==> src/rtl/axi_sw_master.sv <==
// Pushbutton-driven AXI-lite-style master: debounced rd/wr presses launch one
// handshake transaction each, with a per-transaction timeout and status outputs.

module axi_sw_master_deb #(
    parameter int DEB_CYCLES = 20000
) (
    input  logic clk,
    input  logic reset,
    input  logic btn,
    output logic press
);
    localparam int DW = (DEB_CYCLES < 2) ? 1 : $clog2(DEB_CYCLES + 1);

    logic          sync1_q, sync2_q, prev_q;
    logic          lvl_q, lvl_d;
    logic [DW-1:0] cnt_q, cnt_d;

    // Counter only advances while the synced level disagrees with the accepted one.
    always_comb begin
        lvl_d = lvl_q;
        cnt_d = '0;
        if (sync2_q != lvl_q) begin
            if (cnt_q == DW'(DEB_CYCLES - 1)) lvl_d = sync2_q;
            else                              cnt_d = cnt_q + 1'b1;
        end
    end

    always_ff @(posedge clk) begin
        if (reset) begin
            sync1_q <= 1'b0;
            sync2_q <= 1'b0;
            cnt_q   <= '0;
            lvl_q   <= 1'b0;
            prev_q  <= 1'b0;
        end else begin
            sync1_q <= btn;
            sync2_q <= sync1_q;
            cnt_q   <= cnt_d;
            lvl_q   <= lvl_d;
            prev_q  <= lvl_q;
        end
    end

    assign press = lvl_q & ~prev_q;
endmodule

module axi_sw_master #(
    parameter int DEB_CYCLES     = 20000,
    parameter int TIMEOUT_CYCLES = 255,
    parameter int CNT_W          = 8
) (
    input  logic             clk,
    input  logic             reset,
    input  logic             btn_rd,
    input  logic             btn_wr,
    input  logic [3:0]       sw_addr,
    input  logic [3:0]       sw_data,
    input  logic             sm_arready,
    input  logic             sm_rvalid,
    input  logic             sm_awready,
    input  logic             sm_wready,
    output logic             ms_arvalid,
    output logic             ms_rready,
    output logic             ms_awvalid,
    output logic             ms_wvalid,
    output logic [3:0]       SWM_arADDR,
    output logic [3:0]       SWM_wdata,
    output logic             busy,
    output logic             err,
    output logic [CNT_W-1:0] txn_count
);
    localparam int TO_W = (TIMEOUT_CYCLES < 2) ? 1 : $clog2(TIMEOUT_CYCLES + 1);

    typedef enum logic [2:0] {IDLE, RD_ADDR, RD_DATA, WR, DONE} state_t;

    logic [1:0] btn_raw, btn_evt;
    logic       rd_evt, wr_evt;

    assign btn_raw = {btn_wr, btn_rd};

    for (genvar g = 0; g < 2; g++) begin : g_btn
        axi_sw_master_deb #(.DEB_CYCLES(DEB_CYCLES)) u_deb (
            .clk   (clk),
            .reset (reset),
            .btn   (btn_raw[g]),
            .press (btn_evt[g])
        );
    end

    assign rd_evt = btn_evt[0];
    assign wr_evt = btn_evt[1];

    state_t           state_q, state_d;
    logic             arvalid_q, arvalid_d, rready_q, rready_d;
    logic             awvalid_q, awvalid_d, wvalid_q, wvalid_d;
    logic             aw_done_q, aw_done_d, w_done_q, w_done_d;
    logic [3:0]       addr_q, addr_d, data_q, data_d;
    logic             busy_q, busy_d, err_q, err_d;
    logic [CNT_W-1:0] cnt_q, cnt_d;
    logic [TO_W-1:0]  to_q, to_d;
    logic             waiting, progress, aw_hs, w_hs;

    assign aw_hs = awvalid_q & sm_awready;
    assign w_hs  = wvalid_q & sm_wready;

    always_comb begin
        state_d   = state_q;
        arvalid_d = arvalid_q;
        rready_d  = rready_q;
        awvalid_d = awvalid_q;
        wvalid_d  = wvalid_q;
        aw_done_d = aw_done_q;
        w_done_d  = w_done_q;
        addr_d    = addr_q;
        data_d    = data_q;
        err_d     = err_q;
        cnt_d     = cnt_q;
        to_d      = to_q;
        waiting   = 1'b0;
        progress  = 1'b0;

        case (state_q)
            IDLE: begin
                // Read wins a same-cycle tie; the write event is simply lost.
                if (rd_evt || wr_evt) begin
                    addr_d = sw_addr;
                    data_d = sw_data;
                    err_d  = 1'b0;
                    to_d   = '0;
                    if (rd_evt) begin
                        state_d   = RD_ADDR;
                        arvalid_d = 1'b1;
                    end else begin
                        state_d   = WR;
                        awvalid_d = 1'b1;
                        wvalid_d  = 1'b1;
                        aw_done_d = 1'b0;
                        w_done_d  = 1'b0;
                    end
                end
            end
            RD_ADDR: begin
                waiting = 1'b1;
                if (arvalid_q && sm_arready) begin
                    progress  = 1'b1;
                    state_d   = RD_DATA;
                    arvalid_d = 1'b0;
                    rready_d  = 1'b1;
                end
            end
            RD_DATA: begin
                waiting = 1'b1;
                if (rready_q && sm_rvalid) begin
                    progress = 1'b1;
                    state_d  = DONE;
                    rready_d = 1'b0;
                end
            end
            WR: begin
                waiting = 1'b1;
                if (aw_hs) begin
                    awvalid_d = 1'b0;
                    aw_done_d = 1'b1;
                end
                if (w_hs) begin
                    wvalid_d = 1'b0;
                    w_done_d = 1'b1;
                end
                progress = aw_hs | w_hs;
                if ((aw_done_q | aw_hs) && (w_done_q | w_hs)) state_d = DONE;
            end
            DONE: begin
                cnt_d   = cnt_q + 1'b1;
                state_d = IDLE;
            end
            default: state_d = IDLE;
        endcase

        // A completed handshake buys a fresh timeout window; silence runs it down.
        if (waiting) begin
            if (progress) begin
                to_d = '0;
            end else if (to_q == TO_W'(TIMEOUT_CYCLES - 1)) begin
                state_d   = IDLE;
                arvalid_d = 1'b0;
                rready_d  = 1'b0;
                awvalid_d = 1'b0;
                wvalid_d  = 1'b0;
                err_d     = 1'b1;
                to_d      = '0;
            end else begin
                to_d = to_q + 1'b1;
            end
        end

        busy_d = (state_d != IDLE);
    end

    always_ff @(posedge clk) begin
        if (reset) begin
            state_q   <= IDLE;
            arvalid_q <= 1'b0;
            rready_q  <= 1'b0;
            awvalid_q <= 1'b0;
            wvalid_q  <= 1'b0;
            aw_done_q <= 1'b0;
            w_done_q  <= 1'b0;
            addr_q    <= '0;
            data_q    <= '0;
            busy_q    <= 1'b0;
            err_q     <= 1'b0;
            cnt_q     <= '0;
            to_q      <= '0;
        end else begin
            state_q   <= state_d;
            arvalid_q <= arvalid_d;
            rready_q  <= rready_d;
            awvalid_q <= awvalid_d;
            wvalid_q  <= wvalid_d;
            aw_done_q <= aw_done_d;
            w_done_q  <= w_done_d;
            addr_q    <= addr_d;
            data_q    <= data_d;
            busy_q    <= busy_d;
            err_q     <= err_d;
            cnt_q     <= cnt_d;
            to_q      <= to_d;
        end
    end

    assign ms_arvalid = arvalid_q;
    assign ms_rready  = rready_q;
    assign ms_awvalid = awvalid_q;
    assign ms_wvalid  = wvalid_q;
    assign SWM_arADDR = addr_q;
    assign SWM_wdata  = data_q;
    assign busy       = busy_q;
    assign err        = err_q;
    assign txn_count  = cnt_q;
endmodule

==> config.mk <==
export PLATFORM = ihp-sg13g2
export DESIGN_NAME = axi_sw_master
export DESIGN_NICKNAME = d
export VERILOG_FILES = /design/src/rtl/axi_sw_master.sv
export SDC_FILE = /design/constraint.sdc
export NUM_CORES = 1
export LEC_CHECK = 0
export ABC_CLOCK_PERIOD_IN_PS = 1300
export BUFFER_PORTS_ARGS = -buffer_cell sg13g2_buf_1
export CAP_MARGIN = 5
export CORE_AREA = 30 30 159 162
export DETAILED_ROUTE_END_ITERATION = 6
export DIE_AREA = 0 0 189 192
export PLACE_DENSITY_LB_ADDON = 0.2
export SYNTH_ARGS = -nofsm -noshare
export SYNTH_HDL_FRONTEND = slang
export SYNTH_HIERARCHICAL = 1
export SYNTH_SLANG_ARGS = --single-unit
==> constraint.sdc <==
create_clock -name clk -period 1.3 [get_ports clk]
set_input_delay 0.26 -clock clk [delete_from_list [all_inputs] [get_ports clk]]
set_output_delay 0.26 -clock clk [all_outputs]
set_load 0.1 [all_outputs]
# Word level (Yosys, flattened, before mapping)
# Cells that the tools add are included.
[word_totals]
rom_bits = 0
regBits = 73
ramBits = 0
latchBits = 0
elab_cells = 125
mem_count = 0
[classes]
n_shift = 0
muxes = 56
n_bitwise = 11
div = 0
eq_ne = 13
add_sub_neg = 4
n_lt_le_gt_ge = 0
mul = 0
n_reduce_logical = 18
[ops]
columns = ["cell", "n"]
rows = [
  ["$mux 8", 5],
  ["$mux 1", 35],
  ["$add 15x1->15 const B", 2],
  ["$eq 15x15->1 const B", 2],
  ["$mux 3", 7],
  ["$add 8x1->8 const B", 2],
  ["$pmux 1 s2", 6],
  ["$pmux 3 s4", 1],
  ["$reduce_or 3->1", 3],
  ["$eq 8x8->1 const B", 1],
  ["$ne 2x2->1 const B", 4],
  ["$reduce_and 2->1", 4],
  ["$reduce_and 4->1", 2],
  ["$eq 3x2->1 const B", 2],
  ["$reduce_bool 2->1", 3],
  ["$and 1x1->1", 4],
  ["$not 1->1", 4],
  ["$eq 3x1->1 const B", 1],
  ["$eq 3x3->1 const B", 1],
  ["$logic_and 1x1->1", 3],
  ["$logic_not 3->1", 1],
  ["$or 1x1->1", 3],
  ["$pmux 1 s3", 1],
  ["$reduce_bool 3->1", 1],
  ["other kinds (3)", 4],
]

# Depth between registers and ports, before layout
# Gate-level depths: netlist (run 1).
[logic_depth]
ltp_word = 9
depth_mapped = 6
depth_no_buf = 6

# By module
# The synthesis (run 1) kept the hierarchy.
[by_module_without_submodules]
columns = ["mod", "area_each_um2", "cells_each", "seq_area_each_um2", "n_inst"]
rows = [
  ["axi_sw_master", 3302.1, 200, 1714.6, 1],
  ["axi_sw_master_deb", 1625.7, 86, 930.8, 2],
]

# Worst setup path after synthesis (run 1)
# No wires, ideal clock.
[synth_path]
path_type = "register -> register"
startpoint = "reg cnt_q[1] (netlist: txn_count[1])"
endpoint = "reg cnt_q[7] (netlist: txn_count[7])"
t_arrival_ns = 1.245
period_less_slack_ns = 1.369
required_time_ns = 1.176
path_slack_ns = -0.069
stages_incl_launch_ff = 6
n_path_buf = 0
path_cell_list = "dfrbpq_1 > nand4_1 > nor4_2 > nand4_1 > xor2_1 > nor2_1"
[synth_between]
elab_chain_len = 1
[synth_lines]
columns = ["item", "line", "text"]
rows = [
  ["start: declaration", "99", "logic [CNT_W-1:0] cnt_q, cnt_d;"],
  ["start signal: assignment", "226", "cnt_q <= cnt_d;"],
  ["$add 8x1->8", "173", "cnt_d = cnt_q + 1'b1;"],
]
# No other way between the ends.
# A chain may end at the register's enable or synchronous reset.

# Final worst setup path (run 1)
[layout_path]
startpoint = "reg to_q[2]"
endpoint = "reg busy_q (netlist: busy)"
[layout_between]
elab_chain_len = 5
[layout_lines]
columns = ["item", "line", "text"]
rows = [
  ["start: declaration", "100", "logic [TO_W-1:0] to_q, to_d;"],
  ["start signal: assignment", "227", "to_q <= to_d;"],
  ["$eq 8x8->1", "183", "end else if (to_q == TO_W'(TIMEOUT_CYCLES - 1)) begin"],
  ["$mux 3", "183", ""],
  ["$mux 3", "181", "if (progress) begin"],
  ["$mux 3", "180", "if (waiting) begin"],
  ["$reduce_bool 3->1", "196", "busy_d = (state_d != IDLE);"],
  ["end signal: assignment", "224", "busy_q <= busy_d;"],
  ["end: declaration", "98", "logic busy_q, busy_d, err_q, err_d;"],
]
# No other way between the ends.

==> results_dict.tcl, run 1 <==
set metrics [dict create \
    hold_violations 0 \
    grt.overflow.total 0 \
    finalWorstPathRequiredPeriod_ns 1.190 \
    cp_data_arrival_time_ns 1.39 \
    status "finished, violations left" \
    synth_largest_area_cell "dfrbpq_1" \
    tritoncts.num_buffers 17 \
    cts-root-buf "buf_4" \
    route.detailed.vias_per_inst 5.160 \
    height_of_the_chip_um 192 \
    max_cap_viol_count 0 \
    post-route-period-util_pct 91.56 \
    dominant_synthesized_flop_cell "dfrbpq_1" \
    switching_share_pct 14.34 \
    tritoncts "done" \
    drv_fanout 1 \
    clock_latency_reported_for_the_late_side_of_the_worst_skew_pair_ns 0.33 \
    fill_cells 1000 \
    rsz0062_at_grt "no" \
    dpl_cell_area_um2 7399 \
    power_report.internal_total_w 0.004073 \
    start_util_pct 39.64 \
    setup_viol_count_final 0 \
    drt_first_pass_iters 4 \
    h-tree-depth 4 \
    grt_max_degree 17 \
    drt-total-wl_um 10400 \
    final_max_slew_viol_count 0 \
    ctsHoldBuffers 0 \
    complex_gate_fraction_of_the_synthesized_area_pct 5.037 \
    placeableCoreArea_um2 16530 \
    final_ant_viol_nets 0 \
    syn_to_final_growth_pct 20.46 \
    antenna-diode-count 0 \
    synth.top_cell.area_share_pct 54.57 \
    cts_resized 0 \
    synth_comb_area_leader "simple AND/OR/NAND/NOR gates" \
    chipWidth_um 189 \
    net_switching_component_of_the_power_w 0.0006818 \
    mappedNetlistArea_um2 6554 \
    tightest_slew_ns 0.4362 \
    yosys.area_share.xor_xnor_pct 9.081 \
    worstSetupEndpointType "register" \
    grt_pass1_vias 2821 \
    final_cell_area_um2 7894 \
    place_ws_ns 0.1278 \
    grtUsageTotal_pct 4.104 \
    synthCells 372 \
    nets 533 \
    yosys_warns 5 \
    routedLengthmetal2_um 6011 \
    clk_pin_slew_ns 0.03 \
    placement_rows 34 \
    cp.required_ns 1.50 \
    grt_pass1_wl_um 17010 \
    cellPowerDensity_nw_per_um2 602.3 \
    syn_avg_cell_area_um2 17.62 \
    via_count 2735 \
    route.detailed.drc 0 \
    antenna_found_initial 0 \
    min-delay-path-class "in -> reg" \
    drt-initial-drc-count 85 \
    synth_most_common_cell "dfrbpq_1" \
    detailed_placer_s_ending_hpwl_um 8107 \
    synth.top_cells.by_area "dfrbpq_1, nor2_1, xor2_1" \
    leakage_nw 567.1 \
    combinationalPowerShare_pct 1.4 \
    post_synth_num_cell_types 31 \
    design.portCount 38 \
    synthMuxAreaShare_pct 0.5537 \
    port_buffer_count 37 \
    place.gp.congestion 0.4828 \
    top_metal_layer_carrying_routed_signals "Metal4" \
    metal4_wirelength_um 99 \
    route.detailed.wl_per_inst_um 19.63 \
    synth.top_cells.by_count "dfrbpq_1, nor2_1, nand2_1" \
    floorplan.die_area_um2 36290 \
    cts.path.max_buffers 2 \
    ys_seq_area_share_pct 54.57 \
    violations "fanout limit" \
    clock_skew_ns 0.004739 \
    crit_path_start_kind "register" \
    power.clock.fraction_pct 34.5 \
    cts_setup_buffers 0 \
    worst_slack_ns 0.1097 \
    ys_ff_latch 73 \
    tritoncts_num_sinks 73 \
    ratio_of_cells_with_drive_above_1_in_the_final_layout_pct 5.472 \
    vdd.ir_drop.worst_mv 3.641 \
    hold-worst-slack_ns 0.07764 \
    metal3_layer_wire_length_in_the_routed_design_um 4292 \
    max_slew_margin_vs_limit_pct 82.60 \
    tapCellCount 0 \
    totalNegativeSetupSlack_ns 0 \
    crit_path_max_fanout 7 \
    synthSimpleGateAreaFrac_pct 27.02 \
    timing.setup.critical_path_class "reg -> reg" \
    timing.fmax_mhz 840.1 \
    power.sequential.fraction_pct 64.1 \
]
worst paths after layout:
kind	startpoint	to	slack, ns	depth (start not counted)
min reg2reg	g_btn[0].u_deb/sync1_q$_SDFF_PP0_	g_btn[0].u_deb/sync2_q$_SDFF_PP0_	0.26	1
max	to_q[2]$_SDFFE_PP0P_	busy$_SDFF_PP0_	0.11	5
max reg2reg	to_q[2]$_SDFFE_PP0P_	busy$_SDFF_PP0_	0.11	5
min	btn_wr	g_btn[1].u_deb/sync1_q$_SDFF_PP0_	0.08	2
routing by layer:
layer | vias to the layer above | global-route usage (%)
Metal4 | 0 | 0
Metal2 | 1161 | 10.53
Metal5 | - | 0
Metal1 | 1557 | -
Metal3 | 17 | 6.370
kinds of logic after synthesis:
family | Yosys count
AO/OA/AOI/OAI | 34
XOR/XNOR | 41
buffers and inverters | 22
flip-flops | 73
multiplexers | 2
other | 3
AND/OR/NAND/NOR | 197
power by group through the flow:
stage	Combinational, W	Sequential, W	Clock, W
after floorplan	0.0000412	0.00308	0
after global placement	0.0000652	0.00308	0
after detailed placement	0.0000648	0.00308	0
after CTS	0.0000649	0.00305	0.00170
after global routing	0.0000789	0.00304	0.00179
final	0.0000669	0.00305	0.00164
placed cells by master, fill, tap and decap left out, drive strengths merged, types with 2 or more instances in the layout:
cell and count:
buf 93, tiehi 73, dfrbpq 73, nor2 61, nand2 35, xor2 26, nor3 21, nand4 20
a21oi 19, inv 17, xnor2 15, nor2b 14, nand3 13, o21ai 9, and4 7, or3 7
and2 5, a22oi 4, or4 4, or2 3, nor4 3, nand2b 2, mux2 2
sequential cells by signal (all words and copies together) (netlist names), 2 cells and up:
| register | cells |
|---|---|
| SWM_wdata | 4 |
| state_q | 3 |
| g_btn.u_deb/lvl_q | 2 |
| g_btn.u_deb/prev_q | 2 |
| g_btn.u_deb/cnt_q | 30 |
| to_q | 8 |
| g_btn.u_deb/sync1_q | 2 |
| g_btn.u_deb/sync2_q | 2 |
| SWM_arADDR | 4 |
| txn_count | 8 |
per-stage QoR:
stage / power [W] / instances / utilization (%)
5_1_grt: 0.004917 / 530 / 47.75
3_5_place_dp: 0.003143 / 498 / 44.75
4_1_cts: 0.004808 / 530 / 47.71
6_report: 0.004755 / 530 / 47.75
2_1_floorplan: 0.003119 / 442 / -
3_3_place_gp: 0.003143 / 498 / 44.75
worst max-delay path: stages (launching register included):
cell and delay [ns]:
dfrbpq_1 0.21, and4_1 0.19, and4_1 0.26, nand4_1 0.14, a22oi_1 0.13, nand4_1 0.12
cell type report:
type                       count  area [µm²]  area share (%)
sequential                    73        3582           45.37
clock inverter                 7       38.10          0.4826
multi-input combinational    274        2740           34.70
clock buffer                  25       450.0           5.700
tie                           73       529.8           6.711
inverter                      10       54.43          0.6895
timing repair buffer          68       500.8           6.343
(Power assumes the default switching activity.)
==> run 2: changes to the inputs <==
--- a/config.mk
+++ b/config.mk
@@ -8,9 +8,9 @@
 export ABC_CLOCK_PERIOD_IN_PS = 1300
 export BUFFER_PORTS_ARGS = -buffer_cell sg13g2_buf_1
 export CAP_MARGIN = 5
-export CORE_AREA = 30 30 159 162
+export CORE_AREA = 30 30 138 141
 export DETAILED_ROUTE_END_ITERATION = 6
-export DIE_AREA = 0 0 189 192
+export DIE_AREA = 0 0 168 171
 export PLACE_DENSITY_LB_ADDON = 0.2
 export SYNTH_ARGS = -nofsm -noshare
 export SYNTH_HDL_FRONTEND = slang
==> run 2 against run 1 <==
  * The flow still finishes with violations (fanout limit)
  * Combinational power decreased by 2%
  * Fmax is 0.91% lower
  * Total power decreased by 0.15%
  * Largest power group unchanged
==> results_dict.tcl, run 2 (synthesized netlist as in run 1, its figures left out) <==
set metrics [dict create \
    status "finished, violations left" \
    violations "fanout limit" \
    route.detailed.drc 0 \
    cp_data_arrival_time_ns 0.94 \
    timing.critical_path.cells "buf_1" \
    timing.hold.worst.start "btn_wr" \
    max_cap_viol_count 0 \
    mostFrequentLayoutCell "tiehi" \
    rsz0062_at_grt "no" \
    regToRegSetupSlack_ns 0.1 \
    cts_resized 0 \
    clock_latency_reported_for_the_late_side_of_the_worst_skew_pair_ns 0.34 \
    height_of_the_chip_um 171 \
    final_max_slew_viol_count 0 \
    vdd.ir_drop.worst_mv 4.694 \
    timing.critical_path.slowest_stage_cell "buf_1" \
    placedCellCount 493 \
    route.detailed.vias_per_inst 5.265 \
    clock_skew_ns 0.004176 \
    tritoncts "done" \
    drt_first_pass_iters 4 \
    leakage_nw 276.0 \
    tritoncts_num_sinks 73 \
    min-delay-path-class "in -> reg" \
    crit_path_start_kind "register" \
    worst_r2r_endpoint "to_q[5]$_SDFFE_PP0P_" \
    timing.fmax_mhz 832.5 \
    switching_share_pct 14.20 \
    combinationalPowerShare_pct 1.4 \
    cts-root-buf "buf_4" \
    worstSetupEndpointType "primary output" \
    max_slew_margin_vs_limit_pct 82.53 \
    power.clock.fraction_pct 34.4 \
    totalNegativeSetupSlack_ns 0 \
    antenna-diode-count 0 \
    tightest_slew_ns 0.4380 \
    routedLengthmetal2_um 5936 \
    worst_slack_ns 0.09876 \
    placeableCoreArea_um2 11790 \
    grt_pass1_wl_um 16190 \
    cellPowerDensity_nw_per_um2 604.3 \
    min_to "g_btn[1].u_deb/sync1_q$_SDFF_PP0_" \
    setup_viol_count_final 0 \
    hold-worst-slack_ns 0.06763 \
    cp.required_ns 1.04 \
    final_ant_viol_nets 0 \
    chipWidth_um 168 \
    crit_path_largest_cell_delay_ns 0.38 \
    layout.cells.non_filler 525 \
    floorplan.die_area_um2 28730 \
    whs_path_depth 2 \
    cts_setup_buffers 0 \
    timing.setup.critical_path_class "reg -> out" \
    metal4_wirelength_um 205 \
    fill_cells 590 \
    grt_max_degree 17 \
    drt-initial-drc-count 122 \
    metal3_layer_wire_length_in_the_routed_design_um 3886 \
    route.detailed.wl_per_inst_um 19.10 \
    nets 528 \
    tritoncts.num_buffers 17 \
    grt_pass1_vias 2743 \
    registers.top_by_ff_count "g_btn.u_deb/cnt_q" \
    antenna_found_initial 0 \
    worst_path_dominant_cell_family "buffers and inverters" \
    grtUsageTotal_pct 4.982 \
    cts.path.max_buffers 2 \
    grt.overflow.total 0 \
    start_util_pct 55.60 \
    place_ws_ns 0.1134 \
    critical_path.n_buffers_inverters 1 \
    depth_of_the_worst_register_to_register_path 6 \
    power.sequential.fraction_pct 64.2 \
    timing.rr.start "g_btn[1].u_deb/lvl_q$_SDFFE_PP0P_" \
    h-tree-depth 4 \
    ratio_of_cells_with_drive_above_1_in_the_final_layout_pct 5.905 \
    drt-total-wl_um 10030 \
    finalWorstPathRequiredPeriod_ns 1.201 \
    net_switching_component_of_the_power_w 0.0006742 \
    clk_pin_slew_ns 0.03 \
    port_buffer_count 37 \
    tapCellCount 0 \
    hold_violations 0 \
    layout.cells.most_common_list "tiehi, dfrbpq_1, buf_1" \
    drv_fanout 1 \
    place.gp.congestion 0.4896 \
    placement_rows 29 \
    largest_register_ffs 30 \
    ctsHoldBuffers 0 \
    post-route-period-util_pct 92.40 \
    syn_to_final_growth_pct 19.88 \
    power_report.internal_total_w 0.004073 \
    crit_path_max_fanout 5 \
    via_count 2764 \
    design.portCount 38 \
    detailed_placer_s_ending_hpwl_um 7753 \
]
[run 2: area by class of cell]
| class | count | area [µm²] | share of cell area, % |
|---|---|---|---|
| Clock inverter | 7 | 38.10 | 0.4850 |
| Clock buffer | 25 | 450.0 | 5.727 |
| Multi-Input combinational cell | 274 | 2732 | 34.78 |
| Tie cell | 73 | 529.8 | 6.744 |
| Timing Repair Buffer | 63 | 469.9 | 5.982 |
| Sequential cell | 73 | 3582 | 45.59 |
| Inverter | 10 | 54.43 | 0.6928 |
[run 2: through the flow]
step,cell area (µm²),total power [W],utilization (%)
after detailed placement,7368,0.003141,62.52
after floorplan,7067,0.003119,-
after global placement,7368,0.003140,62.52
after global routing,7856,0.004891,66.66
after CTS,7856,0.004785,66.66
final,7856,0.004748,66.66
[run 2: worst max path at each step]
stage / from / endpoint / slack [ns] / cells past startpoint
after floorplan: ms_arvalid$_SDFF_PP0_ / ms_wvalid$_SDFF_PP0_ / 0.04 / 5
after global placement: to_q[3]$_SDFFE_PP0P_ / busy$_SDFF_PP0_ / 0.12 / 5
after detailed placement: to_q[4]$_SDFFE_PP0P_ / to_q[7]$_SDFFE_PP0P_ / 0.11 / 6
after CTS: ms_awvalid$_SDFF_PP0_ / ms_awvalid / 0.08 / 1
after global routing: to_q[3]$_SDFFE_PP0P_ / busy$_SDFF_PP0_ / 0.01 / 5
final: txn_count[4]$_SDFFE_PP0P_ / txn_count[4] / 0.1 / 1
[run 2: power by group through the flow]
stage          clock (W)  combinational [W]  sequential [W]
6_report         0.00164          0.0000656         0.00305
5_1_grt          0.00177          0.0000768         0.00304
4_1_cts          0.00168          0.0000623         0.00305
3_5_place_dp           0          0.0000620         0.00308
3_3_place_gp           0          0.0000615         0.00308
2_1_floorplan          0          0.0000412         0.00308
[run 2: per-layer routing]
metal   GRT usage [%]  share of wire (%)  up-vias
Metal2          13.90                 59     1190
Metal5              0                  0        -
Metal4              0                2.0        0
Metal1              -                  -     1549
Metal3          6.904                 39       25
